`config.mk`:
```
export PLATFORM = asap7
export DESIGN_NAME = uart_rx_param
export DESIGN_NICKNAME = d
export VERILOG_FILES = /design/src/rtl/uart_rx_param.sv
export SDC_FILE = /design/constraint.sdc
export NUM_CORES = 1
export LEC_CHECK = 0
export CELL_PAD_IN_SITES_DETAIL_PLACEMENT = 1
export CELL_PAD_IN_SITES_GLOBAL_PLACEMENT = 1
export CORE_UTILIZATION = 48
export CORNER = WC
export CTS_CLUSTER_SIZE = 14
export DETAILED_ROUTE_END_ITERATION = 7
export DONT_BUFFER_PORTS = 1
export PLACE_DENSITY = 0.75
export SKIP_CTS_REPAIR_TIMING = 1
export SYNTH_ARGS = -nofsm -noshare
export SYNTH_HDL_FRONTEND = slang
export SYNTH_SLANG_ARGS = --single-unit
```
`constraint.sdc`:
```
# times in ps, capacitances in fF
create_clock -name clk -period 460 [get_ports clk]
set_input_delay 46 -clock clk [delete_from_list [all_inputs] [get_ports clk]]
set_output_delay 46 -clock clk [all_outputs]
set_load 2 [all_outputs]
```
`src/rtl/uart_rx_param.sv`:
```
// uart_rx_param: parametrised UART receiver with input synchroniser, false-start
// rejection, optional parity, 1 or 2 stop bits, parity/framing/overrun detection
// and a valid/ready output holding register.
// Optional build macro: UART_RX_MAJORITY_EN selects 2-of-3 majority sampling.
module uart_rx_param #(
  parameter int CLKS_PER_BIT = 868,
  parameter int DATA_BITS    = 8,
  parameter int PARITY       = 0,
  parameter int STOP_BITS    = 1
) (
  input  logic                 clk,
  input  logic                 reset,
  input  logic                 rx,
  input  logic                 ready,
  output logic [DATA_BITS-1:0] data,
  output logic                 valid,
  output logic                 parity_err,
  output logic                 frame_err,
  output logic                 overrun,
  output logic                 busy
);
  localparam int CW = $clog2(CLKS_PER_BIT);
  localparam int IW = $clog2(DATA_BITS);
  localparam logic [CW-1:0] MID      = CW'((CLKS_PER_BIT >> 1) - 1);
  localparam logic [CW-1:0] LAST     = CW'(CLKS_PER_BIT - 1);
  localparam logic [IW-1:0] IDX_LAST = IW'(DATA_BITS - 1);
  localparam logic          SIDX_LAST = 1'(STOP_BITS - 1);
  localparam logic          PAR_ODD  = (PARITY == 1);

  typedef enum logic [2:0] {S_IDLE, S_START, S_DATA, S_PARITY, S_STOP} state_t;

  state_t                 state;
  logic [CW-1:0]          cnt;
  logic [IW-1:0]          idx;
  logic                   sidx;
  logic [DATA_BITS-1:0]   shreg;
  logic                   par_bad;
  logic                   frm_bad;
  logic                   armed;
  logic                   rx_m, rx_s;
  logic                   samp;
  logic                   stop_bad;

  // Two-flop synchroniser; idles high so reset never looks like a start bit
  always_ff @(posedge clk) begin
    if (reset) begin
      rx_m <= 1'b1;
      rx_s <= 1'b1;
    end else begin
      rx_m <= rx;
      rx_s <= rx_m;
    end
  end

`ifdef UART_RX_MAJORITY_EN
  // Two previous rx_s values; with the current rx_s they form the 3-sample
  // window, so the vote lands on the same cycle as a single sample would
  logic [1:0] hist;

  // Shift rx_s history for the majority vote
  always_ff @(posedge clk) begin
    if (reset) hist <= 2'b11;
    else       hist <= {hist[0], rx_s};
  end

  assign samp = (hist[1] & hist[0]) | (rx_s & (hist[1] | hist[0]));
`else
  assign samp = rx_s;
`endif

  // A low stop sample, or one already seen in an earlier stop bit
  assign stop_bad = frm_bad | ~samp;
  assign busy     = (state != S_IDLE);

  // Receive FSM plus output holding register and handshake
  always_ff @(posedge clk) begin
    if (reset) begin
      state      <= S_IDLE;
      cnt        <= '0;
      idx        <= '0;
      sidx       <= 1'b0;
      shreg      <= '0;
      par_bad    <= 1'b0;
      frm_bad    <= 1'b0;
      armed      <= 1'b1;
      data       <= '0;
      valid      <= 1'b0;
      parity_err <= 1'b0;
      frame_err  <= 1'b0;
      overrun    <= 1'b0;
    end else begin
      overrun <= 1'b0;
      if (valid && ready) valid <= 1'b0;

      case (state)
        S_IDLE: begin
          cnt <= '0;
          // After a framing error wait for the line to go high before
          // accepting another start, so a held break yields one word only
          if (!armed) begin
            if (rx_s) armed <= 1'b1;
          end else if (!rx_s) begin
            state <= S_START;
          end
        end

        S_START: begin
          if (cnt == MID) begin
            cnt <= '0;
            if (samp) begin
              state <= S_IDLE;
            end else begin
              state   <= S_DATA;
              idx     <= '0;
              par_bad <= 1'b0;
              frm_bad <= 1'b0;
            end
          end else begin
            cnt <= cnt + 1'b1;
          end
        end

        S_DATA: begin
          if (cnt == LAST) begin
            cnt        <= '0;
            shreg[idx] <= samp;
            if (idx == IDX_LAST) begin
              sidx  <= 1'b0;
              state <= (PARITY != 0) ? S_PARITY : S_STOP;
            end else begin
              idx <= idx + 1'b1;
            end
          end else begin
            cnt <= cnt + 1'b1;
          end
        end

        S_PARITY: begin
          if (cnt == LAST) begin
            cnt     <= '0;
            par_bad <= samp ^ (^shreg) ^ PAR_ODD;
            sidx    <= 1'b0;
            state   <= S_STOP;
          end else begin
            cnt <= cnt + 1'b1;
          end
        end

        S_STOP: begin
          if (cnt == LAST) begin
            cnt <= '0;
            if (sidx == SIDX_LAST) begin
              // Commit at mid-stop so a following start bit is not missed
              state <= S_IDLE;
              armed <= ~stop_bad;
              if (!valid || ready) begin
                data       <= shreg;
                parity_err <= par_bad;
                frame_err  <= stop_bad;
                valid      <= 1'b1;
              end else begin
                overrun <= 1'b1;
              end
            end else begin
              sidx    <= 1'b1;
              frm_bad <= stop_bad;
            end
          end else begin
            cnt <= cnt + 1'b1;
          end
        end

        default: begin
          state <= S_IDLE;
          cnt   <= '0;
        end
      endcase
    end
  end

endmodule

```
`asap7_excerpts/config.mk`:
```
# Some lines of asap7/config.mk
# The design's config.mk overrides what is set with ?=.
export DONT_USE_CELLS          = *x1p*_ASAP7* *xp*_ASAP7*
export DONT_USE_CELLS          += SDF* ICG*
export IO_PLACER_H             ?= M4
export IO_PLACER_V             ?= M5
export MIN_ROUTING_LAYER       ?= M2
export MIN_CLK_ROUTING_LAYER   ?= M4
export MAX_ROUTING_LAYER       ?= M7
```
`asap7_excerpts/tech.lef`:
```
# Some lines of asap7/lef/asap7_tech_1x_201209.lef
LAYER M2
  TYPE ROUTING ;
  DIRECTION HORIZONTAL ;
  WIDTH 0.018 ;
  PITCH 0.045 0.036 ;
END M2
LAYER M3
  TYPE ROUTING ;
  DIRECTION VERTICAL ;
  PITCH 0.036 ;
  WIDTH 0.018 ;
END M3
LAYER M4
  TYPE ROUTING ;
  DIRECTION HORIZONTAL ;
  PITCH 0.048 ;
  WIDTH 0.024 ;
END M4
LAYER M5
  TYPE ROUTING ;
  DIRECTION VERTICAL ;
  PITCH 0.048 ;
  WIDTH 0.024 ;
END M5
LAYER M6
  TYPE ROUTING ;
  DIRECTION HORIZONTAL ;
  PITCH 0.064 ;
  WIDTH 0.032 ;
END M6
LAYER M7
  TYPE ROUTING ;
  DIRECTION VERTICAL ;
  PITCH 0.064 ;
  WIDTH 0.032 ;
  TYPE ROUTING ;
  DIRECTION VERTICAL ;
END M7
# Some lines of asap7/lef/asap7sc7p5t_28_R_1x_220121a.lef
SITE asap7sc7p5t
  CLASS CORE ;
  SIZE 0.054 BY 0.270 ;
END asap7sc7p5t
```
`asap7_excerpts/setRC.tcl`:
```
# Some lines of asap7/setRC.tcl
# kohm/um and fF/um, for estimates until the routed wires are extracted.
set_layer_rc -layer M2 -resistance 4.62311E-02 -capacitance 1.84542E-01
set_layer_rc -layer M3 -resistance 3.63251E-02 -capacitance 1.53955E-01
set_layer_rc -layer M4 -resistance 2.03083E-02 -capacitance 1.89434E-01
set_layer_rc -layer M5 -resistance 1.93005E-02 -capacitance 1.71593E-01
set_layer_rc -layer M6 -resistance 1.18619E-02 -capacitance 1.76146E-01
set_layer_rc -layer M7 -resistance 1.25311E-02 -capacitance 1.47030E-01
set_wire_rc -signal -resistance 3.23151E-02 -capacitance 1.73323E-01
set_wire_rc -clock -resistance 5.13971E-02 -capacitance 1.44549E-01
```
`asap7_excerpts/cells.lib`:
```
/* Excerpt of the cell library that the flow read, with its values unchanged. It holds, for a
   selection of cell families, the type with the most instances after synthesis of run 1. It also
   covers part of the worst setup path after synthesis of run 1. Some of that path's arcs have their
   delay table, in full. Further tables are examples, with their first few index points only. All
   files have the units and conditions of the first. Other cells, attributes and tables are omitted.
   */
/* asap7/lib/NLDM/asap7sc7p5t_INVBUF_RVT_SS_nldm_220122.lib.gz */
library (asap7sc7p5t_INVBUF_RVT_SS_nldm_211120) {
  delay_model : table_lookup;
  capacitive_load_unit (1,ff);
  leakage_power_unit : "1pW";
  time_unit : "1ps";
  voltage_unit : "1V";
  nom_temperature : 100;
  nom_voltage : 0.63;
  operating_conditions (PVT_0P63V_100C) {
    process : 1;
    temperature : 100;
    voltage : 0.63;
  }
  lu_table_template (delay_template_7x7_x1) {
    variable_1 : input_net_transition;
    variable_2 : total_output_net_capacitance;
  }
  cell (BUFx3_ASAP7_75t_R) {
    area : 0.08748;
    pin (Y) {
      direction : output;
      function : "A";
      timing () {
        related_pin : "A";
        timing_sense : positive_unate;
        timing_type : combinational;
        cell_rise (delay_template_7x7_x1) {
          index_1 ("5, 10, 20, 40, 80, 160, 320");
          index_2 ("1.44, 2.88, 5.76, 11.52, 23.04, 46.08, 92.16");
          values ( \
            "21.6123, 25.3873, 32.0785, 44.7256, 69.5331, 118.873, 217.384", \
            "23.3848, 27.1437, 33.8478, 46.5008, 71.3093, 120.657, 219.173", \
            "27.1431, 30.8771, 37.5719, 50.2205, 75.0318, 124.384, 222.905", \
            "33.8486, 37.6256, 44.2903, 56.9299, 81.7746, 131.14, 229.669", \
            "43.5504, 47.4832, 54.324, 67.0602, 91.8163, 141.166, 239.709", \
            "57.0291, 61.3566, 68.4197, 81.1013, 105.991, 155.123, 253.688", \
            "75.1665, 80.082, 87.7301, 100.672, 125.284, 174.562, 273.628" \
          );
        }
      }
    }
    pin (A) {
      direction : input;
      capacitance : 0.587707;
    }
  }
  cell (INVx1_ASAP7_75t_R) {
    area : 0.04374;
    leakage_power () {
      value : 707.158;
    }
    pin (Y) {
      direction : output;
      function : "!A";
    }
    pin (A) {
      direction : input;
      capacitance : 0.578766;
    }
  }
}
/* asap7/lib/NLDM/asap7sc7p5t_SEQ_RVT_SS_nldm_220123.lib */
library (asap7sc7p5t_SEQ_RVT_SS_nldm_220123) {
  lu_table_template (delay_template_7x7) {
    variable_1 : input_net_transition;
    variable_2 : total_output_net_capacitance;
  }
  power_lut_template (passive_power_template_7x1) {
    variable_1 : input_transition_time;
  }
  cell (DFFHQNx1_ASAP7_75t_R) {
    area : 0.2916;
    leakage_power () {
      value : 3148.24;
    }
    pin (QN) {
      direction : output;
      function : "IQN";
      timing () {
        related_pin : "CLK";
        timing_sense : non_unate;
        timing_type : rising_edge;
        cell_rise (delay_template_7x7) {
          index_1 ("5, 10, 20, 40, 80, 160, 320");
          index_2 ("0.72, 1.44, 2.88, 5.76, 11.52, 23.04, 46.08");
          values ( \
            "68.8935, 76.5347, 89.0468, 110.158, 148.157, 222.098, 369.315", \
            "70.7005, 78.3365, 90.8545, 111.962, 149.964, 223.905, 371.122", \
            "74.3807, 82.0118, 94.5251, 115.641, 153.635, 227.579, 374.803", \
            "81.1795, 88.81, 101.323, 122.435, 160.434, 234.392, 381.591", \
            "91.51, 99.1698, 111.686, 132.8, 170.79, 244.732, 391.961", \
            "106.218, 113.873, 126.389, 147.51, 185.513, 259.439, 406.666", \
            "126.752, 134.408, 146.944, 168.06, 206.058, 280.033, 427.459" \
          );
        }
      }
    }
    pin (CLK) {
      direction : input;
      capacitance : 0.446638;
      internal_power () {
        when : "(!D * !QN)";
        fall_power (passive_power_template_7x1) {
          index_1 ("5, 10, 20");
          values ( \
            "0.451302, 0.449199, 0.445102" \
          );
        }
      }
    }
    pin (D) {
      direction : input;
      capacitance : 0.524726;
    }
    ff (IQN,IQNN) {
      clocked_on : "CLK";
      next_state : "!D";
    }
  }
}
/* asap7/lib/NLDM/asap7sc7p5t_SIMPLE_RVT_SS_nldm_211120.lib.gz */
library (asap7sc7p5t_SIMPLE_RVT_SS_nldm_211120) {
  lu_table_template (delay_template_7x7_x1) {
    variable_1 : input_net_transition;
    variable_2 : total_output_net_capacitance;
  }
  power_lut_template (power_template_7x7_x1) {
    variable_1 : input_transition_time;
    variable_2 : total_output_net_capacitance;
  }
  cell (AND3x1_ASAP7_75t_R) {
    area : 0.08748;
    leakage_power () {
      value : 1507.8;
    }
    pin (Y) {
      direction : output;
      function : "(A * B * C)";
      internal_power () {
        related_pin : "C";
        rise_power (power_template_7x7_x1) {
          index_1 ("5, 10");
          index_2 ("0.72, 1.44");
          values ( \
            "0.080771, 0.0837725", \
            "0.0788434, 0.0817782" \
          );
        }
      }
    }
    pin (A) {
      direction : input;
      capacitance : 0.548668;
    }
    pin (B) {
      direction : input;
      capacitance : 0.511133;
    }
    pin (C) {
      direction : input;
      capacitance : 0.510343;
    }
  }
  cell (OR3x1_ASAP7_75t_R) {
    area : 0.08748;
    pin (Y) {
      direction : output;
      function : "(A) + (B) + (C)";
      timing () {
        related_pin : "B";
        timing_sense : positive_unate;
        timing_type : combinational;
        cell_fall (delay_template_7x7_x1) {
          index_1 ("5, 10, 20, 40, 80, 160, 320");
          index_2 ("0.72, 1.44, 2.88, 5.76, 11.52, 23.04, 46.08");
          values ( \
            "42.4077, 47.9222, 56.9502, 72.4398, 101.04, 156.972, 268.35", \
            "43.5176, 49.032, 58.0555, 73.559, 102.169, 158.074, 269.471", \
            "45.6194, 51.1394, 60.1678, 75.676, 104.29, 160.214, 271.598", \
            "49.9718, 55.5064, 64.4964, 80.0209, 108.62, 164.55, 275.939", \
            "57.4705, 63.2275, 72.5394, 88.192, 116.881, 172.776, 284.184", \
            "68.266, 74.3146, 83.9435, 100.062, 129.31, 185.488, 296.961", \
            "84.5039, 91.0734, 101.278, 117.925, 147.395, 203.894, 316.015" \
          );
        }
      }
    }
    pin (A) {
      direction : input;
      capacitance : 0.549179;
    }
    pin (B) {
      direction : input;
      capacitance : 0.510903;
    }
    pin (C) {
      direction : input;
      capacitance : 0.511424;
    }
  }
}
```
* Yosys cells after proc, flatten, opt, wreduce, memory -nomap -nowiden
Cells that the tools add are included.
Widths: inputs -> output; s select.
** Cells by class
- Add/subtract/negate cells :: 2
- Magnitude comparators :: 2
- Equality and inequality tests :: 18
- Multiplexer cells :: 45
- Bitwise logic cells :: 7
- Reduce and logical (&&, ||, !) cells :: 22
** Operators with widths (count)
- $mux 3 :: 12
- $ne 2x2->1 const B :: 11
- $mux 1 :: 21
- $mux 10 :: 2
- $pmux 10 s2 :: 1
- $pmux 3 s5 :: 1
- $reduce_and 5->1 :: 3
- $add 10x1->10 const B :: 1
- $eq 10x10->1 const B :: 1
- $eq 10x9->1 const B :: 1
- $bwmux 8 :: 1
- $reduce_and 4->1 :: 2
- $reduce_and 8->1 :: 1
- $reduce_bool 2->1 :: 4
- $reduce_xor 8->1 :: 1
- $eq 3x2->1 const B :: 2
- $eq 3x3->1 const B :: 2
- $pmux 1 s2 :: 3
- $pmux 3 s2 :: 1
- $reduce_bool 3->1 :: 2
- $not 1->1 :: 5
- $lt 3x4->1 const B :: 1
- $reduce_or 4->1 :: 1
- $add 3x1->3 const B :: 1
- 14 further kinds :: 15
** Storage, ports and cells
- Register bits :: 42
- Input bits :: 4
- Output and inout port bits :: 13
- Word-level logic and storage cells :: 111

* Depth between registers and ports, before layout
Gate-level depths: netlist of run 1.
- Word-level depth :: 6
- Gate-level depth with buffers :: 8
- Depth with buffers taken out :: 6

* Worst setup path after synthesis of run 1
Ideal clock, no wire load.
- Path type :: register to register
- Start point :: reg state[1]
- End point :: reg frame_err
- Setup time :: 27.6 ps
- Data arrival time :: 396.3 ps
- Required time :: 432.4 ps
- Slack :: 36.1 ps
- Stages on the path, launching flop included :: 7
- Path buffers :: 2
- Clock period less this slack :: 423.9 ps
- Cell sequence :: DFFHQNx1 INVx1 OR3x1 NOR3x2 BUFx3 OA211x2 BUFx2
** On the way
- Longest elaborated chain between the ends :: 2
** Ends and longest elaborated chain
- start: declaration :: RTL line 32 : state_t state;
- start signal: assignment :: RTL line 129 : state <= (PARITY != 0) ? S_PARITY : S_STOP;
- $eq 3x3->1 :: RTL line 95 : case (state)
- $reduce_and 4->1 (no line)
- end signal: assignment :: RTL line 159 : frame_err <= stop_bad;
- end: declaration :: RTL line 18 : output logic frame_err,
No other way between the ends.
A chain may end at the register's enable or synchronous reset.

* Worst setup path after layout of run 1
- Start point :: reg cnt[8]
- End point :: reg shreg[2]
** On the way
- Longest elaborated chain between the ends :: 2
** Ends and longest elaborated chain
- start: declaration :: RTL line 33 : logic [CW-1:0] cnt;
- start signal: assignment :: RTL line 119 : cnt <= cnt + 1'b1;
- start signal: assignment :: RTL line 134 : cnt <= cnt + 1'b1;
- start signal: assignment :: RTL line 145 : cnt <= cnt + 1'b1;
- $eq 10x10->1 :: RTL line 124 : if (cnt == LAST) begin
- $reduce_and 2->1 (no line)
- end signal: indexed assignment :: RTL line 126 : shreg[idx] <= samp;
- end: declaration :: RTL line 36 : logic [DATA_BITS-1:0] shreg;
No other way between the ends.

* Use of the excerpt's cells after synthesis of run 1
** Cells by type
- DFFHQNx1 :: count 41, area 11.956 µm²
- INVx1 :: count 29, area 1.268 µm²
- AND3x1 :: count 27, area 2.362 µm²
- OR3x1 :: count 21, area 1.837 µm²
- BUFx3 :: count 3, area 0.262 µm²
- types not in the excerpt (29) :: count 121, area 13.035 µm²
- total :: count 242, area 30.720 µm²

* Cell delays on the worst setup path before layout of run 1
Ideal clock, no wire load.
** Start of the path
- Path type :: register to register
- Launch clock arrival :: 0.0 ps
** Arc by arc
- DFFHQNx1 :: arc CLK -> QN, transitions rise -> rise, input slew 0.0 ps, fanout 6, load 3.53 fF, arc delay 92.0 ps, arrival at the output 92.0 ps
- INVx1 :: arc A -> Y, transitions rise -> fall, input slew 67.4 ps, fanout 7, load 3.97 fF, arc delay 46.4 ps, arrival at the output 138.4 ps
- OR3x1 :: arc B -> Y, transitions fall -> fall, input slew 52.9 ps, fanout 7, load 5.90 fF, arc delay 83.3 ps, arrival at the output 221.7 ps
- NOR3x2 :: arc B -> Y, transitions fall -> rise, input slew 68.5 ps, fanout 10, load 8.91 fF, arc delay 56.3 ps, arrival at the output 277.9 ps
- BUFx3 :: arc A -> Y, transitions rise -> rise, input slew 81.0 ps, fanout 10, load 4.81 fF, arc delay 52.2 ps, arrival at the output 330.2 ps
- OA211x2 :: arc A2 -> Y, transitions rise -> rise, input slew 31.0 ps, fanout 1, load 0.51 fF, arc delay 40.8 ps, arrival at the output 371.0 ps
- BUFx2 :: arc A -> Y, transitions rise -> rise, input slew 16.7 ps, fanout 1, load 0.52 fF, arc delay 25.3 ps, arrival at the output 396.3 ps
** End of the path
- Data arrival time :: 396.3 ps
- Required time :: 432.4 ps
- Slack :: 36.1 ps

==> summary.md, run 1 <==
| Metric | Value |
|---|---|
| Outcome | finished clean |
| Final hold viol count | 0 |
| Register area share after synthesis | 38.9% |
| Hold crit path type | in2reg |
| Maximum buffer depth of the clock tree | 2 |
| First DRT Iteration DRCs | 48 |
| Die area | 100 µm² |
| WP data required | 530 ps |
| Syn_area_per_cell | 0.127 µm² |
| Ant. Diodes | 0 |
| Netlist cell types | 34 |
| Routed WL | 506 µm |
| Cell Count, Final, Fillers Out | 309 |
| Largest net degree at the start of global routing | 26 |
| Row count | 29 |
| DR WL/cell | 1.64 µm |
| Global route overflow | 0 |
| Post-Syn Area | 30.7 µm² |
| Top layer reached by signal wires | M5 |
| Vias in the first global route | 1795 |
| DIE HEIGHT | 10 µm |
| Area Growth Syn to Fin | 8.59% |
| DP Area | 31.8 µm² |
| Hpwl dp | 378 µm |
| M4 wire len | 36 µm |
| Yosys warns | 1 |
| Ranking of synthesized cells by area | DFFHQNx1 (39%), AND3x1 (7.7%), NAND2x1 (6.8%), OR3x1 (6.0%), OA211x2 (4.9%) |
| Clk_skew | 9.59 ps |
| Post-Syn Nets | 246 |
| Layout cell share with drive strength beyond 1 | 29.5% |
| Total power | 0.148 mW |
| Critical Path AT | 510 ps |
| Routed vias/inst | 6.17 |
| Inst Count DP | 293 |
| Die width | 10 µm |
| Synth area leader | DFFHQNx1 |
| Peak supply drop | 1.45 mV |
| Synthesis-stage register bit count | 41 |
| Gp weighted congestion | 0.509 |
| Yosys top cell area share | 38.9% |
| Core Box Area | 62.2 µm² |
| Final period util | 95.7% |
| Pwr dens | 4440 nW/µm² |
| Post-DRT Antenna Nets | 0 |
| Mapped Cells | 242 |
| Pre-CTS WS | 36.8 ps |
| Drt pass-1 iters | 4 |
| CTS Sinks | 41 |
| M2 wire length | 204 µm |
| Initial Utilization | 49.4% |
| Crit path capture type | flop |
| Fillers | 446 |
| Worst-path maximum fanout | 6 |
| Maxcap violations | 0 |
| Root Buffer | BUFx2 |
| # DRC | 0 |
| CTS tree | done |
| Peak Freq | 2270 MHz |
| Final setup fails | 0 |
| Final Slew Violations | 0 |
| Max-slew headroom | 17.4% |
| Leakage power | 427 nW |
| Io pins | 17 |
| Global Route Usage Sum | 6.39% |
| Final worst slack | 19.8 ps |
| Worst setup SP type | flop |
| Final instance area | 33.4 µm² |
| Total negative slack | 0 ps |
| Slew @ Worst Pin | 264 ps |
| Port Buffers | 0 |
| First-pass GRT wire length | 815 µm |
| RSZ-0062 raised after global routing | false |
| Clock Latency Late Sink | 83 ps |
| Tmin final | 440 ps |
| Num CTS Buffers | 5 |
| H-tree levels | 2 |
| M3 Wirelength | 254 µm |
| Final-stage net count | 254 |
| Via count | 1905 |
| WS Path Type | reg2reg |
| CTS clk-pin slew, worst paths | 63 ps |
## cell usage in the layout (no fill, tap or decap), types with 3 or more instances in the layout
| cell | n |
|---|---|
| BUFx2 | 25 |
| XNOR2x2 | 6 |
| NOR2x1 | 7 |
| OAI21x1 | 8 |
| AND3x1 | 27 |
| AND2x2 | 4 |
| OA21x2 | 5 |
| INVx1 | 29 |
| OA211x2 | 13 |
| OR3x1 | 21 |
| NAND2x1 | 24 |
| AND5x1 | 3 |
| OR2x2 | 7 |
| DFFHQNx1 | 41 |
| AO21x1 | 7 |
## flip-flops by register name (all words and copies together) (netlist names)
name / count
data: 8
rx_m: 1
valid: 1
frm_bad: 1
rx_s: 1
armed: 1
state: 3
cnt: 10
par_bad: 1
frame_err: 1
shreg: 8
idx: 3
overrun: 1
parity_err: 1
## cell families (layout without fill, tap and decap cells)
kind of cell              after synthesis  after routing  synth area share, %
AOI/OAI and AO/OA                      37             37                 13.3
xor gates and xnor gates               10             10                 5.32
DFF                                    41             41                 38.9
buffers and inverters                  48             57                 9.02
and+or+nand+nor                       106            106                 33.4
## area by class of cell
type                       count  area, µm²  area share, %
timing repair buffer          20       1.46           4.37
clock inverter                 1     0.0729          0.219
inverter                      29       1.27           3.80
multi-input combinational    153       16.0           47.9
tap                           58       1.69           5.07
sequential                    41       12.0           35.8
clock buffer                   7      0.919           2.75
## power breakdown
part           total (mW)  internal [mW]  leakage [nW]  switching, mW
Sequential         0.0832         0.0829           105       0.000232
Clock              0.0581         0.0296          17.6         0.0284
Combinational     0.00682        0.00278           304        0.00374
## path summary, 6_finish.rpt
check | slack, ps | endpoint | cells past startpoint | start
worst min register to register | 66 | rx_s | 1 | rx_m
worst max-delay path | 20 | shreg[2] | 7 | cnt[8]
worst min-delay path | 13 | valid | 4 | ready
worst max register to register | 20 | shreg[2] | 7 | cnt[8]
## layer usage
metal	GRT usage [%]	up-vias
M6	0	0
M5	1.67	0
M4	2.26	15
M3	13.2	61
M2	13.7	1015
M1	-	814
M7	0	-
## per-stage QoR
stage,hold slack [ps],util (%)
floorplan,56.8,-
global placement,39.7,51.1
detailed placement,39.7,51.1
CTS,-61.6,52.7
global route,9.91,53.7
finish,12.6,53.7
## Yosys cell counts (all sizes together)
cell type,instances
NOR2,8
NOR3,2
AND4,2
AO21,7
XNOR2,8
OR4,2
OA211,13
AND5,3
OR2,8
BUF,19
AO33,1
NAND3,2
AND3,29
OAI22,1
OR3,21
AND2,5
OAI21,8
INV,29
DFFHQN,41
OA21,5
AOI21,2
XOR2,2
NAND2,24
## worst max-delay path: stages, from the launching register on
cell	delay (ps)
DFFHQNx1	104
INVx1	21
AND3x1	75
AND5x1	81
NAND3x1	39
OR3x1	56
AOI21x1	18
BUFx2	31
No activity file was read; power rests on OpenSTA's default activity.
==> run 2, diff against run 1 <==
--- a/config.mk
+++ b/config.mk
@@ -7,12 +7,13 @@
 export LEC_CHECK = 0
 export CELL_PAD_IN_SITES_DETAIL_PLACEMENT = 1
 export CELL_PAD_IN_SITES_GLOBAL_PLACEMENT = 1
-export CORE_UTILIZATION = 48
+export CORE_UTILIZATION = 41
 export CORNER = WC
 export CTS_CLUSTER_SIZE = 14
 export DETAILED_ROUTE_END_ITERATION = 7
 export DONT_BUFFER_PORTS = 1
-export PLACE_DENSITY = 0.75
+export PLACE_DENSITY = 0.66
+export SETUP_SLACK_MARGIN = 15.0
 export SKIP_CTS_REPAIR_TIMING = 1
 export SYNTH_ARGS = -nofsm -noshare
 export SYNTH_HDL_FRONTEND = slang
==> run 2 against run 1 <==
Sequential cell count unchanged. Critical path depth fell by 1. Design area up 0.13%. Clock power fell by 3%. Register-to-register slack improved by 5 ps. Maximum frequency up 1.2%. Routed wire length up 2.0%. Sequential power about the same. Critical path type unchanged.
==> summary.md, run 2 (same netlist as run 1, synthesis figures left out) <==
| Metric | Value |
|---|---|
| Global Route Usage Sum | 5.79% |
| Reg area | 12.0 µm² |
| Largest net degree at the start of global routing | 20 |
| Via count | 1925 |
| Peak supply drop | 1.69 mV |
| Fillers | 475 |
| Initial Utilization | 42.7% |
| Row count | 31 |
| Commonest non-fill, non-tap cell in the layout | DFFHQNx1 |
| Leakage power | 425 nW |
| Hpwl dp | 384 µm |
| Most frequent cells in the layout | DFFHQNx1 (41), INVx1 (29), AND3x1 (27) |
| M3 usage | 11.5% |
| Total negative slack | 0 ps |
| Clk_skew | 9.13 ps |
| Maxcap violations | 0 |
| Num CTS Buffers | 5 |
| H-tree levels | 2 |
| Area Growth Syn to Fin | 8.73% |
| Root Buffer | BUFx2 |
| Slew @ Worst Pin | 170 ps |
| Clock Latency Late Sink | 82 ps |
| Min Hold Slack | 11.7 ps |
| Largest regs | cnt x10, data x8, shreg x8 |
| Routed WL | 516 µm |
| Layout cell share with drive strength beyond 1 | 29.2% |
| M4 Use GR | 1.88% |
| Tmin final | 435 ps |
| Vias in the first global route | 1846 |
| Io pins | 17 |
| CTS tree | done |
| First-pass GRT wire length | 853 µm |
| # DRC | 0 |
| CTS clk-pin slew, worst paths | 62 ps |
| Drt pass-1 iters | 2 |
| Gp weighted congestion | 0.517 |
| Hold crit path type | in2reg |
| DIE HEIGHT | 10.7 µm |
| Worst setup SP type | flop |
| Final setup fails | 0 |
| Ant. Diodes | 0 |
| CTS Sinks | 41 |
| Final period util | 94.6% |
| Routed vias/inst | 6.17 |
| Die width | 10.7 µm |
| Final-stage net count | 254 |
| Core Box Area | 71.9 µm² |
| Post-DRT Antenna Nets | 0 |
| Worst-path maximum fanout | 5 |
| WS Path Type | reg2reg |
| Outcome | finished clean |
| Peak Freq | 2300 MHz |
| M2 Resource Use GR | 13.5% |
| Final Slew Violations | 0 |
| Die area | 114 µm² |
| Maximum buffer depth of the clock tree | 2 |
| Max reg flops | 10 |
| WP data required | 521 ps |
| Crit path capture type | flop |
| RSZ-0062 raised after global routing | false |
| Final hold viol count | 0 |
| Port Buffers | 0 |
| DR WL/cell | 1.65 µm |
| Multi-input logic area | 16.0 µm² |
| Max-slew headroom | 46.9% |
| GR peak layer | M2 |
| Pwr dens | 4390 nW/µm² |
| Register bank with the most flops | cnt |
| First DRT Iteration DRCs | 20 |
| Global route overflow | 0 |
| Critical Path AT | 496 ps |
-- run 2: cell types whose count changed in the layout (fill, tap and decap cells not counted) --
cell,delta
INVx3,-1
-- run 2: metal layers --
layer | wire length (µm) | vias up
M7 | 0 | -
M6 | 0 | 0
M5 | 10 | 2
M4 | 30 | 10
M3 | 254 | 52
M2 | 220 | 1047
M1 | - | 814
-- run 2: per-stage QoR --
stage | power, mW | instance area [µm²] | setup slack, ps | instances | util (%)
after global routing | 0.150 | 33.4 | 14.1 | 312 | 46.5
after global placement | 0.0928 | 31.8 | 26.8 | 296 | 44.3
final | 0.147 | 33.4 | 24.8 | 312 | 46.5
after detailed placement | 0.0927 | 31.8 | 21.5 | 296 | 44.3
after floorplan | 0.0923 | 30.7 | 36.1 | 242 | -
after CTS | 0.146 | 32.7 | 12.4 | 303 | 45.6
-- run 2: area by class of cell --
cell class,instances,share of cell area [%]
Sequential cell,41,35.8
Inverter,29,3.80
Multi-Input combinational cell,153,47.9
Clock buffer,7,2.75
Tap cell,62,5.41
Timing Repair Buffer,20,4.36
-- run 2: power by group --
part | switching [mW] | total (mW) | internal [mW]
Combinational | 0.00380 | 0.00697 | 0.00287
Clock | 0.0275 | 0.0564 | 0.0289
Sequential | 0.000263 | 0.0832 | 0.0828
-- run 2: critical path: stages (launching register included) --
cell and delay, ps:
DFFHQNx1 110, OR4x2 85, OR3x1 63, OR2x2 48, OR3x1 56, XNOR2x1 23
AND2x4 31
-- run 2: path summary, 6_finish.rpt --
path                            cells past startpoint  slack, ps     end   start
worst max register to register                      6         25  cnt[9]  cnt[1]
worst min-delay path                                4         12   valid   ready
worst min register to register                      1         68    rx_s    rx_m
worst max-delay path                                6         25  cnt[9]  cnt[1]
==> run 3, diff against run 2 <==
--- a/config.mk
+++ b/config.mk
@@ -5,6 +5,7 @@
 export SDC_FILE = /design/constraint.sdc
 export NUM_CORES = 1
 export LEC_CHECK = 0
+export ABC_AREA = 1
 export CELL_PAD_IN_SITES_DETAIL_PLACEMENT = 1
 export CELL_PAD_IN_SITES_GLOBAL_PLACEMENT = 1
 export CORE_UTILIZATION = 41
==> run 3 against run 2 <==
Critical endpoint is now parity_err. Global-route usage rose by 0.52 points. Via count grew 12%. Maximum frequency increased by 2.5%. Cell count grew 17%. Worst hold slack got worse by 3.4 ps.
==> summary.md, run 3 <==
| Metric | Value |
|---|---|
| Syn_area_per_cell | 0.124 µm² |
| Yosys top cell area share | 33.2% |
| Die width | 11.4 µm |
| First-pass GRT wire length | 1010 µm |
| Row count | 34 |
| WP data required | 522 ps |
| Dominant synthesized flop cell | DFFHQNx1 |
| RSZ-0062 raised after global routing | false |
| Core Box Area | 85.8 µm² |
| Crit path max-delay family | simple AND/OR/NAND/NOR gates |
| Top cells by count, synth | INVx1 (48), DFFHQNx1 (41), NOR2x1 (28), AOI21x1 (23), NAND2x1 (20) |
| Via count | 2149 |
| Maximum buffer depth of the clock tree | 2 |
| Ranking of synthesized cells by area | DFFHQNx1 (33%), AOI21x1 (7.5%), NAND3x1 (7.1%), NOR2x1 (6.8%), INVx1 (5.8%) |
| First DRT Iteration DRCs | 56 |
| Crit path buf inv count | 1 |
| Yosys warns | 1 |
| Leakage power | 462 nW |
| Commonest non-fill, non-tap cell in the layout | INVx1 |
| Async set or reset register ratio after synthesis | 0% |
| Final hold viol count | 0 |
| DIE HEIGHT | 11.4 µm |
| Netlist cell types | 26 |
| # DRC | 0 |
| Final period util | 92.3% |
| Post-Syn Nets | 295 |
| Largest net degree at the start of global routing | 19 |
| Peak supply drop | 1.18 mV |
| H-tree levels | 2 |
| DR WL/cell | 1.70 µm |
| Count leader, synth | INVx1 |
| Global Route Usage Sum | 6.31% |
| Final Slew Violations | 0 |
| CTS Sinks | 41 |
| Most frequent CP cell | NOR2x2 |
| DP Area | 37.3 µm² |
| Max-slew headroom | 47.3% |
| Post-DRT Antenna Nets | 0 |
| Pre-CTS WS | 44.9 ps |
| Critical Path AT | 486 ps |
| Crit path capture type | flop |
| Total negative slack | 0 ps |
| Routed vias/inst | 5.90 |
| Final setup fails | 0 |
| Final instance area | 38.7 µm² |
| Largest regs | cnt x10, data x8, shreg x8 |
| Outcome | finished clean |
| Vias in the first global route | 2101 |
| CTS clk-pin slew, worst paths | 68 ps |
| Worst path max stage delay | 112 ps |
| Ant. Diodes | 0 |
| Register area share after synthesis | 33.2% |
| CTS tree | done |
| Routed WL | 617 µm |
| Layout cell share with drive strength beyond 1 | 19.3% |
| Gp weighted congestion | 0.519 |
| Maxcap violations | 0 |
| Fin util | 45.1% |
| Worst setup SP type | flop |
| Worst-path cell chain | NOR2x2, NAND3x1, NOR2x2, NAND2x2, INVx3, AO21x1, AOI21x1 |
| Peak Freq | 2360 MHz |
| Synthesis-stage register bit count | 41 |
| Final worst slack | 35.6 ps |
| Most frequent cells in the layout | INVx1 (48), DFFHQNx1 (41), NOR2x1 (28) |
| Slew @ Worst Pin | 168 ps |
| Drt pass-1 iters | 2 |
| Worst-path maximum fanout | 13 |
| Post-Syn Area | 36.0 µm² |
| Port Buffers | 0 |
| Tmin final | 424 ps |
| Final-stage net count | 299 |
| Max reg flops | 10 |
| Area Growth Syn to Fin | 7.54% |
| Clock Latency Late Sink | 84 ps |
| Register bank with the most flops | cnt |
| Global route overflow | 0 |
| Hpwl dp | 486 µm |
| WS Path Type | reg2reg |
| Initial Utilization | 42.0% |
| Clk_skew | 9.16 ps |
| Die area | 129 µm² |
| Pwr dens | 4040 nW/µm² |
| Synth area leader | DFFHQNx1 |
| Hold crit path type | in2reg |
| Mapped Cells | 291 |
| Root Buffer | BUFx2 |
| Io pins | 17 |
| Num CTS Buffers | 5 |
| CP max stage cell | DFFHQNx1 |
run 3: changes by cell type after synthesis, sizes merged, moves of 6 or more:
cell	before	now
NAND3	2	16
XOR2	2	10
AO21	7	16
XNOR2	8	2
OA211	13	0
OAI21	8	17
OR3	21	12
AOI21	2	23
NOR2	8	31
OR2	8	2
INV	29	55
BUF	19	10
AND3	29	15
run 3: power breakdown:
| group | switching, mW | internal [mW] | total, mW |
|---|---|---|---|
| combinational | 0.00515 | 0.00218 | 0.00767 |
| sequential | 0.000569 | 0.0829 | 0.0836 |
| clock | 0.0308 | 0.0344 | 0.0652 |
run 3: metrics by stage:
step / power [mW] / hold WS, ps / instances
final: 0.156 / 8.36 / 364
after floorplan: 0.0940 / 62.4 / 291
after global routing: 0.161 / 5.41 / 364
after detailed placement: 0.0936 / 40.5 / 352
after global placement: 0.0936 / 40.8 / 352
after CTS: 0.156 / -65.1 / 360
run 3: cell type report:
class | instances | area (µm²)
Fill cell | 568 | 47.1
Inverter | 55 | 2.55
Tap cell | 68 | 1.98
Timing Repair Buffer | 7 | 0.510
Sequential cell | 41 | 12.0
Multi-Input combinational cell | 185 | 20.6
Clock buffer | 7 | 1.01
Clock inverter | 1 | 0.117
run 3: final timing paths:
kind                             start    endpoint  slack, ps  depth (start not counted)
worst max-delay path            cnt[1]  parity_err         36                          7
worst min-delay path             ready     overrun          8                          2
worst max register to register  cnt[1]  parity_err         36                          7
worst min register to register    rx_m        rx_s         69                          1
run 3: logic make-up after synthesis:
kind of cell	after synthesis	synth area share, %
AOI/OAI and AO/OA	62	19.1
xor gates and xnor gates	12	5.35
buffers and inverters	65	9.60
and+or+nand+nor	111	32.7
DFF	41	33.2
run 3: layer usage:
| metal | vias to the layer above | share of wire (%) | global-route usage [%] | wire (µm) |
|---|---|---|---|---|
| M1 | 928 | - | - | - |
| M2 | 1164 | 47 | 15.3 | 292 |
| M3 | 45 | 45 | 12.0 | 278 |
| M4 | 12 | 5.2 | 1.88 | 32 |
| M5 | 0 | 2.3 | 1.62 | 14 |
| M6 | 0 | 0 | 0 | 0 |
| M7 | - | 0 | 0 | 0 |
